==> src/rtl/tpu_mmio_ctrl.sv <==
// Memory-mapped control block for the TPU: decodes host requests into memory load strobes
// and sequences a counted multiply. Optional cycle counter enabled by `define TPU_CYCLE_COUNT_EN.
module tpu_mmio_ctrl #(
  parameter int BITS_AB = 8,
  parameter int BITS_C  = 16,
  parameter int DIM     = 8,
  parameter int ADDRW   = 16,
  parameter int DATAW   = 64,
  localparam int CW     = DIM * BITS_C / DATAW,
  localparam int RW     = (DIM > 1) ? $clog2(DIM) : 1,
  localparam int CWW    = (CW > 1) ? $clog2(CW) : 1
) (
  input  logic                    clk,
  input  logic                    rst_n,
  input  logic                    req,
  input  logic                    r_w,
  input  logic [ADDRW-1:0]        addr,
  input  logic [DIM*BITS_C-1:0]   c_rowdata,
  output logic                    rdy,
  output logic [DATAW-1:0]        dataOut,
  output logic                    rd_valid,
  output logic                    a_we,
  output logic                    b_en,
  output logic                    c_we,
  output logic [RW-1:0]           a_row,
  output logic [RW-1:0]           c_row,
  output logic [CWW-1:0]          c_word,
  output logic                    sys_en,
  output logic                    busy,
  output logic                    done_irq
);

  typedef enum logic [1:0] {IDLE, MUL, DONE} state_e;

  localparam int            MUL_CYCLES = 3 * DIM - 2;
  localparam int            MCW        = (MUL_CYCLES > 1) ? $clog2(MUL_CYCLES) : 1;
  localparam logic [MCW-1:0] MUL_LAST  = MCW'(MUL_CYCLES - 1);

  // One A/B row is one bus word; C rows span CW bus words.
  localparam logic [31:0] ROW_BYTES   = 32'(DIM * BITS_AB / 8);
  localparam logic [31:0] A_BASE      = 32'h0100;
  localparam logic [31:0] B_BASE      = 32'h0200;
  localparam logic [31:0] C_BASE      = 32'h0300;
  localparam logic [31:0] START_ADDR  = 32'h0400;
  localparam logic [31:0] STATUS_ADDR = 32'h0408;
  localparam logic [31:0] A_END       = A_BASE + 32'(DIM) * ROW_BYTES;
  localparam logic [31:0] B_END       = B_BASE + 32'(DIM) * ROW_BYTES;
  localparam logic [31:0] C_END       = C_BASE + 32'(DIM * CW * DATAW / 8);

  state_e           state_q, state_d;
  logic [MCW-1:0]   cnt_q, cnt_d;
  logic             done_q, done_d;
  logic             sys_en_q, sys_en_d;
  logic             busy_q, busy_d;
  logic             done_irq_q, done_irq_d;
  logic [DATAW-1:0] data_out_q, data_out_d;
  logic             rd_valid_q, rd_valid_d;

  logic [31:0]      addr_w, c_idx;
  logic             aligned, hit_a, hit_b, hit_c, hit_start, hit_status, hit_cnt;
  logic             rd_acc, wr_acc, start_acc, status_rd;
  logic [DATAW-1:0] rd_data;

  // NOTE: every signal assigned in always_comb gets a default first so no latch is inferred.
  always_comb begin
    addr_w     = 32'(addr);
    aligned    = (addr[2:0] == 3'b000);
    hit_a      = aligned && (addr_w >= A_BASE) && (addr_w < A_END);
    hit_b      = aligned && (addr_w >= B_BASE) && (addr_w < B_END);
    hit_c      = aligned && (addr_w >= C_BASE) && (addr_w < C_END);
    hit_start  = (addr_w == START_ADDR);
    hit_status = (addr_w == STATUS_ADDR);
`ifdef TPU_CYCLE_COUNT_EN
    hit_cnt    = (addr_w == 32'h0410);
`else
    hit_cnt    = 1'b0;
`endif
    c_idx      = (addr_w - C_BASE) >> 3;
  end

  // Reads are never stalled; every write class is held off while a multiply runs.
  assign rdy       = !(req && r_w && busy_q);
  assign rd_acc    = req && !r_w;
  assign wr_acc    = req && r_w && !busy_q;
  assign start_acc = wr_acc && hit_start;
  assign status_rd = rd_acc && hit_status;

  assign a_we   = wr_acc && hit_a;
  assign b_en   = wr_acc && hit_b;
  assign c_we   = wr_acc && hit_c;
  assign a_row  = RW'((addr_w - A_BASE) >> 3);
  assign c_row  = RW'(c_idx / CW);
  assign c_word = CWW'(c_idx % CW);

`ifdef TPU_CYCLE_COUNT_EN
  logic [31:0] cyc_cnt_q, cyc_cnt_d;

  always_comb begin
    cyc_cnt_d = cyc_cnt_q;
    if (wr_acc && hit_cnt)
      cyc_cnt_d = '0;
    else if (sys_en_q && (cyc_cnt_q != 32'hFFFF_FFFF))
      cyc_cnt_d = cyc_cnt_q + 32'd1;
  end

  always_ff @(posedge clk or negedge rst_n) begin
    if (!rst_n) cyc_cnt_q <= '0;
    else        cyc_cnt_q <= cyc_cnt_d;
  end
`endif

  always_comb begin
    rd_data = '0;
    if (hit_c)
      rd_data = c_rowdata[int'(c_word) * DATAW +: DATAW];
    else if (hit_status)
      rd_data = DATAW'({busy_q, done_q});
`ifdef TPU_CYCLE_COUNT_EN
    else if (hit_cnt)
      rd_data = DATAW'(cyc_cnt_q);
`endif
  end

  always_comb begin
    state_d = state_q;
    cnt_d   = cnt_q;
    case (state_q)
      IDLE: if (start_acc) begin
        state_d = MUL;
        cnt_d   = '0;
      end
      MUL: if (cnt_q == MUL_LAST) begin
        state_d = DONE;
        cnt_d   = '0;
      end else begin
        cnt_d = cnt_q + 1'b1;
      end
      DONE:    state_d = IDLE;
      default: state_d = IDLE;
    endcase

    // START clears done ahead of everything; a completion outranks a status-read clear
    // so a finish landing on the same cycle as the read is not lost.
    done_d = done_q;
    if (start_acc)
      done_d = 1'b0;
    else if (state_q == MUL && cnt_q == MUL_LAST)
      done_d = 1'b1;
    else if (status_rd)
      done_d = 1'b0;

    sys_en_d   = (state_d == MUL);
    busy_d     = (state_d != IDLE);
    done_irq_d = (state_d == DONE);
    rd_valid_d = rd_acc;
    data_out_d = rd_acc ? rd_data : data_out_q;
  end

  // NOTE: state flops use non-blocking assignment so every flop samples pre-edge values.
  always_ff @(posedge clk or negedge rst_n) begin
    if (!rst_n) begin
      state_q    <= IDLE;
      cnt_q      <= '0;
      done_q     <= 1'b0;
      sys_en_q   <= 1'b0;
      busy_q     <= 1'b0;
      done_irq_q <= 1'b0;
      data_out_q <= '0;
      rd_valid_q <= 1'b0;
    end else begin
      state_q    <= state_d;
      cnt_q      <= cnt_d;
      done_q     <= done_d;
      sys_en_q   <= sys_en_d;
      busy_q     <= busy_d;
      done_irq_q <= done_irq_d;
      data_out_q <= data_out_d;
      rd_valid_q <= rd_valid_d;
    end
  end

  assign sys_en   = sys_en_q;
  assign busy     = busy_q;
  assign done_irq = done_irq_q;
  assign dataOut  = data_out_q;
  assign rd_valid = rd_valid_q;

endmodule

==> config.mk <==
export PLATFORM = ihp-sg13g2
export DESIGN_NAME = tpu_mmio_ctrl
export DESIGN_NICKNAME = d
export VERILOG_FILES = /design/src/rtl/tpu_mmio_ctrl.sv
export SDC_FILE = /design/constraint.sdc
export NUM_CORES = 1
export LEC_CHECK = 0
export BUFFER_PORTS_ARGS = -buffer_cell sg13g2_buf_4
export CAP_MARGIN = 30
export CORE_MARGIN = 20
export CORE_UTILIZATION = 50
export DETAILED_ROUTE_END_ITERATION = 6
export HOLD_SLACK_MARGIN = 0.03
export PLACE_DENSITY_LB_ADDON = 0.3
export SYNTH_ARGS = -nofsm -noshare
export SYNTH_HDL_FRONTEND = slang
export SYNTH_SLANG_ARGS = --single-unit
==> constraint.sdc <==
create_clock -name clk -period 2.3 [get_ports clk]
set_clock_uncertainty 0.05 [all_clocks]
set_input_delay 0.345 -clock clk [delete_from_list [all_inputs] [get_ports clk]]
set_output_delay 0.345 -clock clk [all_outputs]
set_load 0.02 [all_outputs]
==> ihp-sg13g2_excerpts/config.mk <==
# From ihp-sg13g2/config.mk (excerpt)
# A value set with ?= is a default, which the design's own settings replace.
export DONT_USE_CELLS += \
sg13g2_lgcp_1 \
sg13g2_sighold \
sg13g2_slgcp_1 \
sg13g2_dfrbp_2
export IO_PLACER_V ?= Metal2
export IO_PLACER_H ?= Metal3
export CORE_MARGIN ?= 17.5
export PLACE_DENSITY ?= 0.65
export MIN_ROUTING_LAYER    ?= Metal2
export MAX_ROUTING_LAYER    ?= Metal5
==> ihp-sg13g2_excerpts/tech.lef <==
# From ihp-sg13g2/lef/sg13g2_tech.lef (excerpt)
LAYER Metal2
  TYPE ROUTING ;
  DIRECTION VERTICAL ;
  PITCH 0.48 ;
  WIDTH 0.20 ;
END Metal2
LAYER Metal3
  TYPE ROUTING ;
  DIRECTION HORIZONTAL ;
  PITCH 0.42 ;
  WIDTH 0.20 ;
END Metal3
LAYER Metal4
  TYPE ROUTING ;
  DIRECTION VERTICAL ;
  PITCH 0.48 ;
  WIDTH 0.20 ;
END Metal4
LAYER Metal5
  TYPE ROUTING ;
  DIRECTION HORIZONTAL ;
  PITCH 0.42 ;
  WIDTH 0.20 ;
END Metal5
# From ihp-sg13g2/lef/sg13g2_stdcell.lef (excerpt)
SITE CoreSite
  CLASS CORE ;
  SIZE 0.48 BY 3.78 ;
END CoreSite
==> ihp-sg13g2_excerpts/setRC.tcl <==
# From ihp-sg13g2/setRC.tcl (excerpt)
# Resistance in kohm and capacitance in pF, per um of wire. Final timing uses extracted values instead.
set_layer_rc -layer Metal2 -resistance 2.53519E-03 -capacitance 1.69121E-04
set_layer_rc -layer Metal3 -resistance 1.54329E-03 -capacitance 1.82832E-04
set_layer_rc -layer Metal4 -resistance 6.31424E-04 -capacitance 1.66454E-04
set_layer_rc -layer Metal5 -resistance 6.84051E-04 -capacitance 8.57431E-05
set_wire_rc -signal -resistance 2.07259E-03 -capacitance 1.73072E-04
set_wire_rc -clock -resistance 2.48603E-03 -capacitance 1.44812E-04
==> ihp-sg13g2_excerpts/cells.lib <==
/* Parts of the Liberty data used for synthesis and timing (excerpt, values as in the source).
   Cells: for some kinds of gate, the type with the most total area after synthesis (run 1). It also
   covers part of the worst setup path after layout (run 1). Delay tables are given for some arcs of
   that path. Further tables are examples, with their first few index points only. Everything else
   is left out. */
/* ihp-sg13g2/lib/sg13g2_stdcell_typ_1p20V_25C.lib */
library (sg13g2_stdcell_typ_1p20V_25C) {
  delay_model : table_lookup;
  capacitive_load_unit (1,pf);
  leakage_power_unit : "1pW";
  time_unit : "1ns";
  voltage_unit : "1V";
  nom_temperature : 25;
  nom_voltage : 1.2;
  operating_conditions (sg13g2_stdcell_typ_1p20V_25C) {
    process : 1;
    temperature : 25;
    voltage : 1.2;
  }
  power_lut_template (POWER_7x7ds1) {
    variable_1 : input_transition_time;
    variable_2 : total_output_net_capacitance;
  }
  lu_table_template (TIMING_DELAY_7x7ds1) {
    variable_1 : input_net_transition;
    variable_2 : total_output_net_capacitance;
  }
  power_lut_template (passive_POWER_7x1ds1) {
    variable_1 : input_transition_time;
  }
  cell (sg13g2_a21oi_1) {
    area : 9.072;
    cell_leakage_power : 114.477;
    pin (Y) {
      direction : "output";
      function : "!((A1*A2)+B1)";
    }
    pin (A1) {
      direction : "input";
      capacitance : 0.00301392;
    }
    pin (A2) {
      direction : "input";
      capacitance : 0.00304949;
    }
    pin (B1) {
      direction : "input";
      capacitance : 0.00287829;
    }
  }
  cell (sg13g2_and2_1) {
    area : 9.072;
    cell_leakage_power : 137.61;
    pin (X) {
      direction : "output";
      function : "(A*B)";
    }
    pin (A) {
      direction : "input";
      capacitance : 0.00254256;
    }
    pin (B) {
      direction : "input";
      capacitance : 0.00253612;
    }
  }
  cell (sg13g2_dfrbpq_1) {
    area : 48.9888;
    cell_leakage_power : 510.516;
    pin (Q) {
      direction : "output";
      function : "IQ";
    }
    pin (CLK) {
      direction : "input";
      capacitance : 0.00276968;
      internal_power () {
        rise_power (passive_POWER_7x1ds1) {
          index_1 ("0.0186, 0.0966");
          values ( \
            "0.0110468, 0.0106605" \
          );
        }
      }
    }
    pin (D) {
      direction : "input";
      capacitance : 0.00141962;
    }
    pin (RESET_B) {
      direction : "input";
      capacitance : 0.00508666;
    }
    ff (IQ,IQN) {
      clear : "RESET_B'";
      clocked_on : "CLK";
      next_state : "D";
    }
  }
  cell (sg13g2_nand2_1) {
    area : 7.2576;
    pin (Y) {
      direction : "output";
      function : "!(A*B)";
      timing () {
        related_pin : "A";
        timing_sense : negative_unate;
        timing_type : combinational;
        cell_fall (TIMING_DELAY_7x7ds1) {
          index_1 ("0.0186, 0.0966, 0.174, 0.3294, 0.6408, 1.263, 2.5074");
          index_2 ("0.001, 0.0234, 0.039, 0.0648, 0.108, 0.18, 0.3");
          values ( \
            "0.0301493, 0.124142, 0.187883, 0.29313, 0.469409, 0.762919, 1.25192", \
            "0.0529312, 0.165599, 0.230177, 0.335584, 0.511926, 0.805905, 1.2946", \
            "0.0657727, 0.201198, 0.27019, 0.377409, 0.55381, 0.84744, 1.33675", \
            "0.083334, 0.257155, 0.338092, 0.455491, 0.636576, 0.930417, 1.41947", \
            "0.108238, 0.339725, 0.442995, 0.58445, 0.789091, 1.09727, 1.58804", \
            "0.142924, 0.458353, 0.594399, 0.778627, 1.03151, 1.38982, 1.91688", \
            "0.191579, 0.617376, 0.80621, 1.05328, 1.38733, 1.84044, 2.47157" \
          );
        }
      }
    }
    pin (A) {
      direction : "input";
      capacitance : 0.00288593;
    }
    pin (B) {
      direction : "input";
      capacitance : 0.00297812;
    }
  }
  cell (sg13g2_nor3_1) {
    area : 9.072;
    pin (Y) {
      direction : "output";
      function : "!(A+B+C)";
      timing () {
        related_pin : "B";
        timing_sense : negative_unate;
        timing_type : combinational;
        cell_rise (TIMING_DELAY_7x7ds1) {
          index_1 ("0.0186, 0.0966, 0.174, 0.3294, 0.6408, 1.263, 2.5074");
          index_2 ("0.001, 0.0234, 0.039, 0.0648, 0.108, 0.18, 0.3");
          values ( \
            "0.0713288, 0.270165, 0.406929, 0.632144, 1.00944, 1.63824, 2.68612", \
            "0.0964829, 0.298894, 0.436026, 0.66196, 1.03993, 1.66866, 2.71678", \
            "0.112423, 0.325133, 0.462346, 0.688677, 1.06671, 1.69619, 2.74478", \
            "0.133441, 0.375226, 0.51581, 0.743072, 1.12124, 1.75103, 2.80035", \
            "0.161297, 0.45986, 0.614888, 0.851935, 1.23404, 1.86441, 2.91316", \
            "0.203621, 0.587076, 0.772111, 1.03961, 1.44614, 2.08793, 3.13766", \
            "0.268895, 0.768212, 1.00489, 1.33168, 1.80298, 2.50073, 3.58586" \
          );
        }
      }
    }
    pin (A) {
      direction : "input";
      capacitance : 0.00301098;
    }
    pin (B) {
      direction : "input";
      capacitance : 0.00302226;
    }
    pin (C) {
      direction : "input";
      capacitance : 0.00289876;
    }
  }
  cell (sg13g2_o21ai_1) {
    area : 9.072;
    cell_leakage_power : 126.64;
    pin (Y) {
      direction : "output";
      function : "!((A1+A2)*B1)";
      internal_power () {
        related_pin : "B1";
        rise_power (POWER_7x7ds1) {
          index_1 ("0.0186, 0.0966");
          index_2 ("0.001, 0.0234, 0.039");
          values ( \
            "0.00172614, 0.00224959, 0.00224182", \
            "0.00156982, 0.00200902, 0.00204874" \
          );
        }
      }
    }
    pin (A1) {
      direction : "input";
      capacitance : 0.00337155;
    }
    pin (A2) {
      direction : "input";
      capacitance : 0.0033406;
    }
    pin (B1) {
      direction : "input";
      capacitance : 0.00320963;
    }
  }
}
# == Yosys cells after proc, flatten, opt, wreduce, memory -nomap -nowiden ==
# Cells that the tools add are included.
# totals
input_bits,148
out_inout_bits,79
mem_bits_ro,0
register_bits,76
ramBits,0
latchBits,0
mem_count,0
word_cells,61
# op_classes
mul,0
n_eq_ne,7
shifts,1
muxes,11
n_reduce_logical,25
n_div,0
addsub,3
order_cmp,6
bitwise_logic,0
# op_table
operator,n
128-bit by 8-bit indexed part select with 64-bit output,1
64-bit 2-to-1 mux,1
16-bit by 11-bit == test with 1-bit output (second input constant),2
16-bit by 10-bit greater-or-equal comparator with 1-bit output (second input constant),2
16-bit by 10-bit < comparator with 1-bit output (second input constant),2
16-bit by 9-bit greater-or-equal comparator with 1-bit output (second input constant),1
1-bit logical AND,16
16-bit by 9-bit < comparator with 1-bit output (second input constant),1
5-bit 2-to-1 mux,2
5-bit case mux with 2 select lines,1
7-bit by 1-bit subtractor with 7-bit output (second input constant),1
2-bit 2-to-1 mux,3
6-bit by 1-bit subtractor with 6-bit output (second input constant),1
5-bit by 1-bit adder with 5-bit output (second input constant),1
5-bit == test (second input constant),1
2-bit by 1-bit == test with 1-bit output (second input constant),2
2-bit case mux with 2 select lines,1
2-bit nonzero test,2
1-bit logical NOT,3
3-bit logical NOT,1
1-bit 2-to-1 mux,3
3-bit nonzero test,1
2-bit == test (second input constant),1
2-bit logical NOT,1
2 further kinds,2

# == Logic depth before layout (Yosys ltp) ==
# Gate-level depths: netlist (run 1).
# depth
word_depth,6
mapped_depth,7
mapped_depth_nobuf,6

# == Least setup slack after synthesis (run 1) ==
# OpenSTA, ideal clock, no wires.
# synth_timing
kind,input to output
from,input port addr[2]
to,output port c_we
path_stages,4
arrival_time_ns,1.007
t_required_ns,1.905
n_path_buf,0
setup_slack_ns,0.898
path_cell_list,nor4_1 > nand2_1 > nor3_1 > and4_2
# synth_via
elab_chain_cells,4
word_cells_on_any_way,6
cone_classes,order compare (2); reduce/logical (4)
# synth_rtl
item,line,text
start: declaration,17,"input logic [ADDRW-1:0] addr,"
16-bit by 10-bit greater-or-equal comparator with 1-bit output / 3-bit logical NOT (equally long branches),"70, 67",
1-bit logical AND,70,hit_c = aligned && (addr_w >= C_BASE) && (addr_w < C_END);
1-bit logical AND (*),70,
1-bit logical AND (*),90,assign c_we = wr_acc && hit_c;
end: declaration,24,"output logic c_we,"
# Every way passes the cells marked *; elsewhere a longest branch is shown, timed or not.

# == Worst setup path in the final report (run 1) ==
# layout_timing
from,input port addr[13]
to,output port c_we
# layout_via
elab_chain_cells,4
word_cells_on_any_way,5
cone_classes,order compare (2); reduce/logical (3)
# layout_rtl
item,line
16-bit by 10-bit greater-or-equal comparator with 1-bit output,70
1-bit logical AND,70
1-bit logical AND (*),70
1-bit logical AND (*),90
# Marked as above.

# == The excerpt's cells in the synthesized netlist (run 1) ==
# synth_cell_usage
cell,n,area_um2
dfrbpq_1,74,3625.2
o21ai_1,70,635.0
a21oi_1,67,607.8
and2_1,66,598.8
nand2_1,67,486.3
nor3_1,4,36.3
other types (18),84,778.3
all cells,432,6767.7

# == Cell delays on the worst setup path of the routed design (run 1) ==
# With extracted wires. A load is pins plus wire; the timer also models wire resistance, so a delay can differ from the table's value at that load.
# layout_launch
kind,input to output
input_arrival_ns,0.3450
# layout_arcs
cell,pins,edge_in_out,wire_delay_in_ns,input_transition_ns,output_load_pF,arc_delay_ns
buf_4,A->X,fall->fall,0.0001,0.0002,0.0070,0.0578
nor4_1,A->Y,fall->rise,0.0001,0.0200,0.0044,0.1566
nand2_1,A->Y,rise->fall,0.0000,0.1356,0.0199,0.1639
nor3_1,B->Y,fall->rise,0.0002,0.1420,0.0136,0.2234
and4_2,B->X,rise->rise,0.0002,0.2080,0.0058,0.2331
buf_4,A->X,rise->rise,0.0001,0.0500,0.0234,0.1060
# layout_path_end
arrival_time_ns,1.2867
t_required_ns,1.9050
setup_slack_ns,0.6183

==> impl_metrics.toml, run 1 <==
[sta]
setup_violations = 0
maxSlewHeadroom_pct = 90.2
fin_crit_sh_pct = 73.1
worstMarginPinSlew_ns = 0.247
final-hold-violation-count = 0
rsz0062_at_grt = "false"
fmax_mhz = 595
slew_violations = 0
fin_setup_tns_ns = 0
min_period_ns = 1.68
drv_fanout = 1

[layout]
final_cell_mix = "227 x buf_4, 74 x dfrbpq_1, 70 x o21ai_1"
fin_nets = 842
drive_above_1_share_pct = 35.5
final_cells = 698
final_common_cell = "buf_4"
syn_to_final_growth_pct = 55.8
antenna_cells = 0

[placement]
portBuffers = 226
placed_cells = 675
dp_hpwl_um = 17200
gp_congestion = 0.633

[logic_synthesis]
yosys.area.top_type = "dfrbpq_1"
yosys-top-cells-area = "dfrbpq_1 54%, o21ai_1 9.4%, a21oi_1 9.0%"
syn_avg_cell_area_um2 = 15.7
yosysWarnings = 1
synth_area_um2 = 6770
ys_types = 24
synth_cells = 432
synth_nets = 580
ys_ff_latch = 74
synth-seq-area-share_pct = 53.6
netlist.area_leader.share_pct = 53.6

[power]
pwr-share-comb_pct = 9.5
pwr-share-seq_pct = 60.2
vdd.ir_drop.worst_v = 0.00428
switching_share_pct = 15.8
clock_power_share_pct = 30.3
leakage_uw = 0.271
power.density_nw_per_um2 = 274
p_int_uw = 2430
p_sw_uw = 455

[worst_setup_path]
endpoint_kind = "primary output"
critPathLaunchType = "input port"
required_ns = 1.90
critPathKind = "input port to primary output"
path_max_fanout = 5
arrival_ns = 1.29

[grt]
grt_util_metal3_pct = 16.8
overflow = 0
use_metal2_pct = 29.1
grt_pass1_wl_um = 29700
grt_max_degree = 17
grtUsagemetal4_pct = 0
top_usage_layer = "Metal2"
track_usage_pct = 11.1
grt_pass1_vias = 4054
antenna_found_initial = 0

[clock_tree]
clkSlewWorstSetupHoldPaths_ns = 0.03
clkLatencyLatePin_ns = 0.33
h-tree-depth = 4
cts_tree = "built"
postCtsSetupRepairBufs = 0
cts.path.max_buffers = 2
hold_buffers = 0
post_cts_resized = 0
clock_sinks = 74
cts_root_buf = "buf_4"
cts_buffers = 17

[status]
violations = "max-fanout violations"
status = "complete, but fails checks"

[route]
ant_nets = 0
drcViolationCount = 0
num_vias = 3915
drtIter0Drc = 224
dr.pass1.iters = 4
viasPerCell = 5.61
wl_per_cell_um = 28.9
routed_wl_um = 20200

[die]
nWellTaps = 0
ios = 227
die_y_um = 156
dieArea_um2 = 24400
fp-row-count = 30
core_um2 = 13200
start_util_pct = 51.4
die_w_um = 156

[min_path]
worst_hold_path_type = "input port to asynchronous set/reset pin"

[job]
drv_cap = 0
Yosys cell counts:
cell type   n
nand3b_1    2
nor3_2      1
nor2b_1     2
inv_1       9
and2_1     66
a21oi_1    67
a22oi_1     1
and3_1      3
dfrbpq_1   74
nor3_1      4
and4_2      1
nor4_1      4
nand3_1     4
or4_1       1
nand2_1    67
a21oi_2     2
nand4_1     3
o21ai_1    70
or2_1       4
buf_1      28
a21o_1      2
buf_4       7
nor2_1      5
nand2b_1    5
metrics by stage:
stage | cell area, µm² | worst slack, ns | total power [µW] | hold WS, ns | utilization, %
floorplan | 6770 | 0.898 | 1840 | 0.233 | -
detailed placement | 10100 | 0.631 | 2030 | 0.228 | 76.8
global placement | 10100 | 0.676 | 2020 | 0.224 | 76.8
global route | 10500 | 0.580 | 2970 | 0.146 | 80.1
finish | 10500 | 0.618 | 2890 | 0.172 | 80.1
CTS | 10500 | 0.629 | 2890 | 0.163 | 80.1
worst paths after layout:
kind / startpoint / end / slack (ns) / cells past startpoint
min in group clk: c_rowdata[57] / dataOut[57] / 0.18 / 3
max: addr[13] / c_we / 0.62 / 6
min reg2reg: dataOut[45] / dataOut[45] / 0.24 / 2
max reg2reg: busy / cnt_q[0] / 1.29 / 4
max in group asynchronous: rst_n / dataOut[58] / 1.33 / 4
min: rst_n / dataOut[32] / 0.17 / 1
logic make-up after synthesis:
logic type	Yosys count	share of synthesized area, %
buffers and inverters	44	5.23
AOI/OAI and AO/OA	142	19.3
DFF	74	53.6
and+or+nand+nor	172	21.9
state kept, by name (all words and copies together), names as in the netlist:
name      count
dataOut      64
sys_en        1
cnt_q         5
busy          1
done_irq      1
rd_valid      1
done_q        1
area by class of cell:
class                   instances  area, µm²
fillers                       521       2630
flip-flops and latches         74       3630
clock buffers                  17        392
inverters                       9       49.0
repair buffers                278       3660
clock inverters                 6       32.7
multi-input cells             314       2790
critical path, stage by stage:
cell and delay [ns]:
buf_4 0.06, nor4_1 0.16, nand2_1 0.16, nor3_1 0.22
and4_2 0.23, buf_4 0.11
power groups by stage:
| stage | clock [µW] | sequential, µW | combinational [µW] |
|---|---|---|---|
| CTS | 883 | 1740 | 274 |
| finish | 876 | 1740 | 274 |
| global route | 936 | 1740 | 295 |
| global placement | 0 | 1760 | 264 |
| detailed placement | 0 | 1760 | 273 |
| floorplan | 0 | 1760 | 80.3 |
layer usage:
layer,up-vias,wire length (µm)
Metal3,86,8860
Metal1,2040,-
Metal5,-,0
Metal2,1789,10900
Metal4,0,436
No activity file was read; power rests on OpenSTA's default activity.
==> run 2: changes to the inputs <==
--- a/config.mk
+++ b/config.mk
@@ -8,7 +8,7 @@
 export BUFFER_PORTS_ARGS = -buffer_cell sg13g2_buf_4
 export CAP_MARGIN = 30
 export CORE_MARGIN = 20
-export CORE_UTILIZATION = 50
+export CORE_UTILIZATION = 42
 export DETAILED_ROUTE_END_ITERATION = 6
 export HOLD_SLACK_MARGIN = 0.03
 export PLACE_DENSITY_LB_ADDON = 0.3
==> constraint.sdc (replaced) <==
create_clock -name clk -period 1.5 [get_ports clk]
set_clock_uncertainty 0.05 [all_clocks]
set_input_delay 0.225 -clock clk [delete_from_list [all_inputs] [get_ports clk]]
set_output_delay 0.225 -clock clk [all_outputs]
set_load 0.02 [all_outputs]
==> run 2 against run 1 <==
The flow still finishes with violations (max-fanout violations). Wire length fell by 1.9%. Register-to-register slack got worse by 0.81 ns. Combinational power rose by 59%. Design area rose by 1.5%. Non-clock buffer count rose by 8. Worst hold slack got worse by 0.12 ns. Flip-flop and latch count did not move. Utilization fell by 10 points. Count of clock-buffer cells in the layout did not move. Critical path type is now register to primary output. Highest routed layer is now Metal5.
==> impl_metrics.toml, run 2 (synthesis gave the netlist of run 1 again) <==
[clock_tree]
cts_tree = "built"
cts.path.max_buffers = 2
hold_buffers = 0
clkSlewWorstSetupHoldPaths_ns = 0.03
clock_sinks = 74
cts_buffers = 17
h-tree-depth = 4
clkLatencyLatePin_ns = 0.33
cts_root_buf = "buf_4"

[sta]
fin_setup_tns_ns = 0
maxSlewHeadroom_pct = 90.3
min_period_ns = 1.42
worstMarginPinSlew_ns = 0.243
drv_fanout = 1
final-hold-violation-count = 0
fin_crit_sh_pct = 95.0
setup_violations = 0
fmax_mhz = 702
slew_violations = 0

[die]
nWellTaps = 0
dieArea_um2 = 27900
ios = 227
fp-row-count = 32
die_y_um = 167
core_um2 = 15300
start_util_pct = 44.2
die_w_um = 167

[grt]
grt_pass1_vias = 4098
grt_max_degree = 17
antenna_found_initial = 0
grt_pass1_wl_um = 29900
overflow = 0
track_usage_pct = 9.62

[route]
ant_nets = 0
metal3WireLength_um = 9530
wl_metal4_um = 189
drtIter0Drc = 145
wl_metal2_um = 10100
dr.pass1.iters = 4
drcViolationCount = 0
routed_wl_um = 19800
num_vias = 3828
wl_per_cell_um = 28.1
viasPerCell = 5.42

[layout]
syn_to_final_growth_pct = 58.3
antenna_cells = 0
fin_nets = 850
drive_above_1_share_pct = 37.3
largest_reg_flops = 64
final_common_cell = "buf_4"
fin_util_pct = 69.9
final_cell_mix = "227 x buf_4, 74 x dfrbpq_1, 70 x o21ai_1"

[job]
drv_cap = 0

[power]
power.density_nw_per_um2 = 415
power.total_uw = 4440
vdd.ir_drop.worst_v = 0.00864
leakage_uw = 0.389

[worst_setup_path]
critPathLaunchType = "register"
worstPathCellList = "nand3b_1, nor3_2, and4_2, buf_4"
endpoint_kind = "primary output"
required_ns = 1.22
critPathBufInv = 1
path_max_fanout = 4
path_delay_family = "simple AND/OR/NAND/NOR gates"
critPathMaxStageDelay_ns = 0.21
critPathKind = "register to primary output"
slowest_stage = "dfrbpq_1"
arrival_ns = 1.15

[placement]
dp_hpwl_um = 17200
portBuffers = 226
gp_congestion = 0.621

[status]
violations = "max-fanout violations"
status = "complete, but fails checks"

[min_path]
worst_hold_path_type = "input port to register"
-- run 2: cell types whose count changed in the layout (fill, tap and decap cells not counted) --
| cell | before | now |
|---|---|---|
| buf_2 | 1 | 10 |
| buf_1 | 51 | 45 |
| buf_8 | 16 | 21 |
| nor3_1 | 4 | 3 |
| nor3_2 | 1 | 2 |
-- run 2: area by class of cell --
cell class                 count  area [µm²]
clock buffer                  17         392
clock inverter                 6        32.7
fill                         725        4620
inverter                       9        49.0
multi-input combinational    314        2800
sequential                    74        3630
timing repair buffer         286        3820
-- run 2: what timing repair did --
item,CTS,global route
setup buffers,0,1
gates resized for setup,0,1
setup endpoints to repair,0,3
-- run 2: per-layer routing --
layer,GRT usage (%),vias to the layer above,share of wire (%)
Metal3,16.5,51,48
Metal5,0,-,0.040
Metal1,-,2056,-
Metal2,22.7,1719,51
Metal4,0,2,0.95
-- run 2: metrics by stage --
stage	setup WS (ns)	instances	hold WS [ns]	cell area (µm²)
finish	0.0750	706	0.0546	10700
detailed placement	0.133	682	0.229	10300
global route	-0.0181	706	0.0302	10700
CTS	0.00354	705	0.0408	10700
floorplan	0.338	432	0.233	6770
global placement	0.178	682	0.224	10300
-- run 2: worst paths after layout --
| check | startpoint | end | slack [ns] | cells after the start |
|---|---|---|---|---|
| hold / removal | c_rowdata[30] | dataOut[30] | 0.05 | 3 |
| min in group asynchronous | rst_n | dataOut[25] | 0.07 | 1 |
| hold reg to reg | dataOut[49] | dataOut[49] | 0.23 | 2 |
| setup / recovery | busy | c_we | 0.08 | 4 |
| setup reg to reg | busy | cnt_q[0] | 0.48 | 4 |
| max in group asynchronous | rst_n | dataOut[10] | 0.89 | 3 |
-- run 2: power by group --
group,switching (µW),internal (µW),total (µW)
Clock,527,815,1340
Sequential,0.391,2660,2660
Combinational,170,266,436
-- run 2: worst min-delay path: stages --
cell and delay [ns]:
buf_4 0.06, a21oi_1 0.07, o21ai_1 0.05
==> run 3: changes to the inputs <==
--- a/config.mk
+++ b/config.mk
@@ -7,7 +7,7 @@
 export LEC_CHECK = 0
 export BUFFER_PORTS_ARGS = -buffer_cell sg13g2_buf_4
 export CAP_MARGIN = 30
-export CORE_MARGIN = 20
+export CORE_MARGIN = 22
 export CORE_UTILIZATION = 42
 export DETAILED_ROUTE_END_ITERATION = 6
 export HOLD_SLACK_MARGIN = 0.03
==> run 3 against run 2 <==
Global-route usage fell by 0.50 points. Critical path type unchanged. Critical endpoint unchanged. Final cell count did not move. Largest cell class unchanged. Design area shrank 0.59%. Non-clock buffer count unchanged. Sequential share of layout area increased by 0.20 points. Critical path depth stayed put. Clock power about the same. Setup slack lost 0.025 ns. Die area rose by 4.8%. Worst hold slack better by 0.0067 ns. The run still ends with max-fanout violations unresolved.
==> impl_metrics.toml, run 3 (synthesis gave the netlist of run 1 again) <==
[layout]
antenna_cells = 0
final_cells = 706
final_common_cell = "buf_4"
syn_to_final_growth_pct = 57.3
largest_reg_flops = 64
fin_nets = 850
final_area_um2 = 10600
final_cell_mix = "229 x buf_4, 74 x dfrbpq_1, 70 x o21ai_1"
drive_above_1_share_pct = 36.4

[power]
p_int_uw = 3730
power.density_nw_per_um2 = 416
vdd.ir_drop.worst_v = 0.0103
pwr-share-comb_pct = 9.5
pwr-share-seq_pct = 60.2
p_sw_uw = 691
leakage_uw = 0.419
switching_share_pct = 15.6
clock_power_share_pct = 30.3

[route]
num_vias = 3813
routed_wl_um = 19900
metal3WireLength_um = 9420
drtIter0Drc = 162
dr.pass1.iters = 4
drcViolationCount = 0
wl_metal2_um = 10300
ant_nets = 0
wl_per_cell_um = 28.2
wl_metal4_um = 250
viasPerCell = 5.40

[clock_tree]
clkSlewWorstSetupHoldPaths_ns = 0.03
cts_tree = "built"
h-tree-depth = 4
clock_sinks = 74
cts.path.max_buffers = 2
cts_buffers = 17
clkLatencyLatePin_ns = 0.33
cts_root_buf = "buf_4"

[sta]
worstMarginPinSlew_ns = 0.296
rsz0062_at_grt = "true"
fmax_mhz = 690
drv_fanout = 1
maxSlewHeadroom_pct = 88.2
fin_crit_sh_pct = 96.7
setup_violations = 0
slew_violations = 0
final-hold-violation-count = 0
min_period_ns = 1.45

[worst_setup_path]
critPathKind = "register to primary output"
critPathLaunch = "busy"
endpoint = "c_we"
ff2ff_setup_slack_ns = 0.44
critPathLaunchType = "register"
path_max_fanout = 4
path_depth = 4
critPathMaxStageDelay_ns = 0.21
r2r_start = "busy"
worstPathCellList = "nand3b_1, nor3_2, and4_2, buf_4"
endpoint_kind = "primary output"
required_ns = 1.22
arrival_ns = 1.18
timing.rr.end = "cnt_q[0]"
worstRegToRegCells = 4
critPathBufInv = 1
path_delay_family = "simple AND/OR/NAND/NOR gates"
slowest_stage = "dfrbpq_1"

[placement]
gp_congestion = 0.622
placement.cell_area_um2 = 10200
portBuffers = 226
placed_cells = 682
dp_hpwl_um = 17300

[grt]
overflow = 0
grt_pass1_vias = 4068
track_usage_pct = 9.12
antenna_found_initial = 0
grt_max_degree = 17
grt_pass1_wl_um = 29100

[die]
nWellTaps = 0
fp-row-count = 33
die_y_um = 171
die_w_um = 171
ios = 227
start_util_pct = 42.8
dieArea_um2 = 29200
core_um2 = 15800

[job]
drv_cap = 0

[min_path]
worst_hold_path_type = "input port to register"

[status]
violations = "max-fanout violations"
status = "complete, but fails checks"
[run 3: cell types whose count changed in the layout (fill, tap and decap cells not counted), sizes merged]
cell | previous run | this run
buf | 303 | 302
dlygate4sd3 | 0 | 1
[run 3: what timing repair did]
action / CTS / global route
endpoints found under the hold margin: 1 / 0
endpoints found under the setup margin: 0 / 4
hold buffers: 1 / 0
resized for setup: 0 / 2
setup buffers: 0 / 0
[run 3: tightest hold or removal path, cell delays in order]
cell     delay (ns)
buf_4          0.06
a21oi_1        0.07
o21ai_1        0.05
[run 3: worst min-delay path by stage]
stage | from | cells after the start | end | slack, ns
2_1_floorplan | done_q | 2 | done_q | 0.23
3_3_place_gp | dataOut[33] | 2 | dataOut[33] | 0.22
3_5_place_dp | dataOut[24] | 2 | dataOut[24] | 0.23
4_1_cts | c_rowdata[41] | 3 | dataOut[41] | 0.04
5_1_grt | rst_n | 1 | dataOut[31] | 0.04
6_report | c_rowdata[30] | 3 | dataOut[30] | 0.06
[run 3: through the flow]
stage                     utilization, %  hold WS [ns]  worst slack (ns)  setup TNS, ns  power, µW
final                               67.4        0.0613            0.0499              0       4420
after floorplan                        -         0.233             0.338              0       2820
after CTS                           67.3        0.0438           0.00531              0       4450
after global placement              64.5         0.223             0.128              0       3100
after detailed placement            64.5         0.228            0.0148              0       3110
after global routing                67.4        0.0390           -0.0314        -0.0314       4570
[run 3: area by class of cell]
type	instances	area (µm²)
fillers	778	5160
multi-input cells	314	2800
clock buffers	17	392
clock inverters	6	32.7
inverters	9	49.0
repair buffers	286	3750
flip-flops and latches	74	3630
[run 3: routing by layer]
| metal | vias to the layer above | track usage, % | part of all wire (%) |
|---|---|---|---|
| Metal5 | - | 0 | 0.015 |
| Metal4 | 2 | 0 | 1.3 |
| Metal3 | 41 | 15.0 | 47 |
| Metal2 | 1713 | 22.3 | 51 |
| Metal1 | 2057 | - | - |
[run 3: power groups by stage]
stage,Clock (µW),Sequential [µW],Combinational (µW)
2_1_floorplan,0,2690,123
3_3_place_gp,0,2690,409
3_5_place_dp,0,2690,420
4_1_cts,1370,2660,422
5_1_grt,1450,2660,455
6_report,1340,2660,422
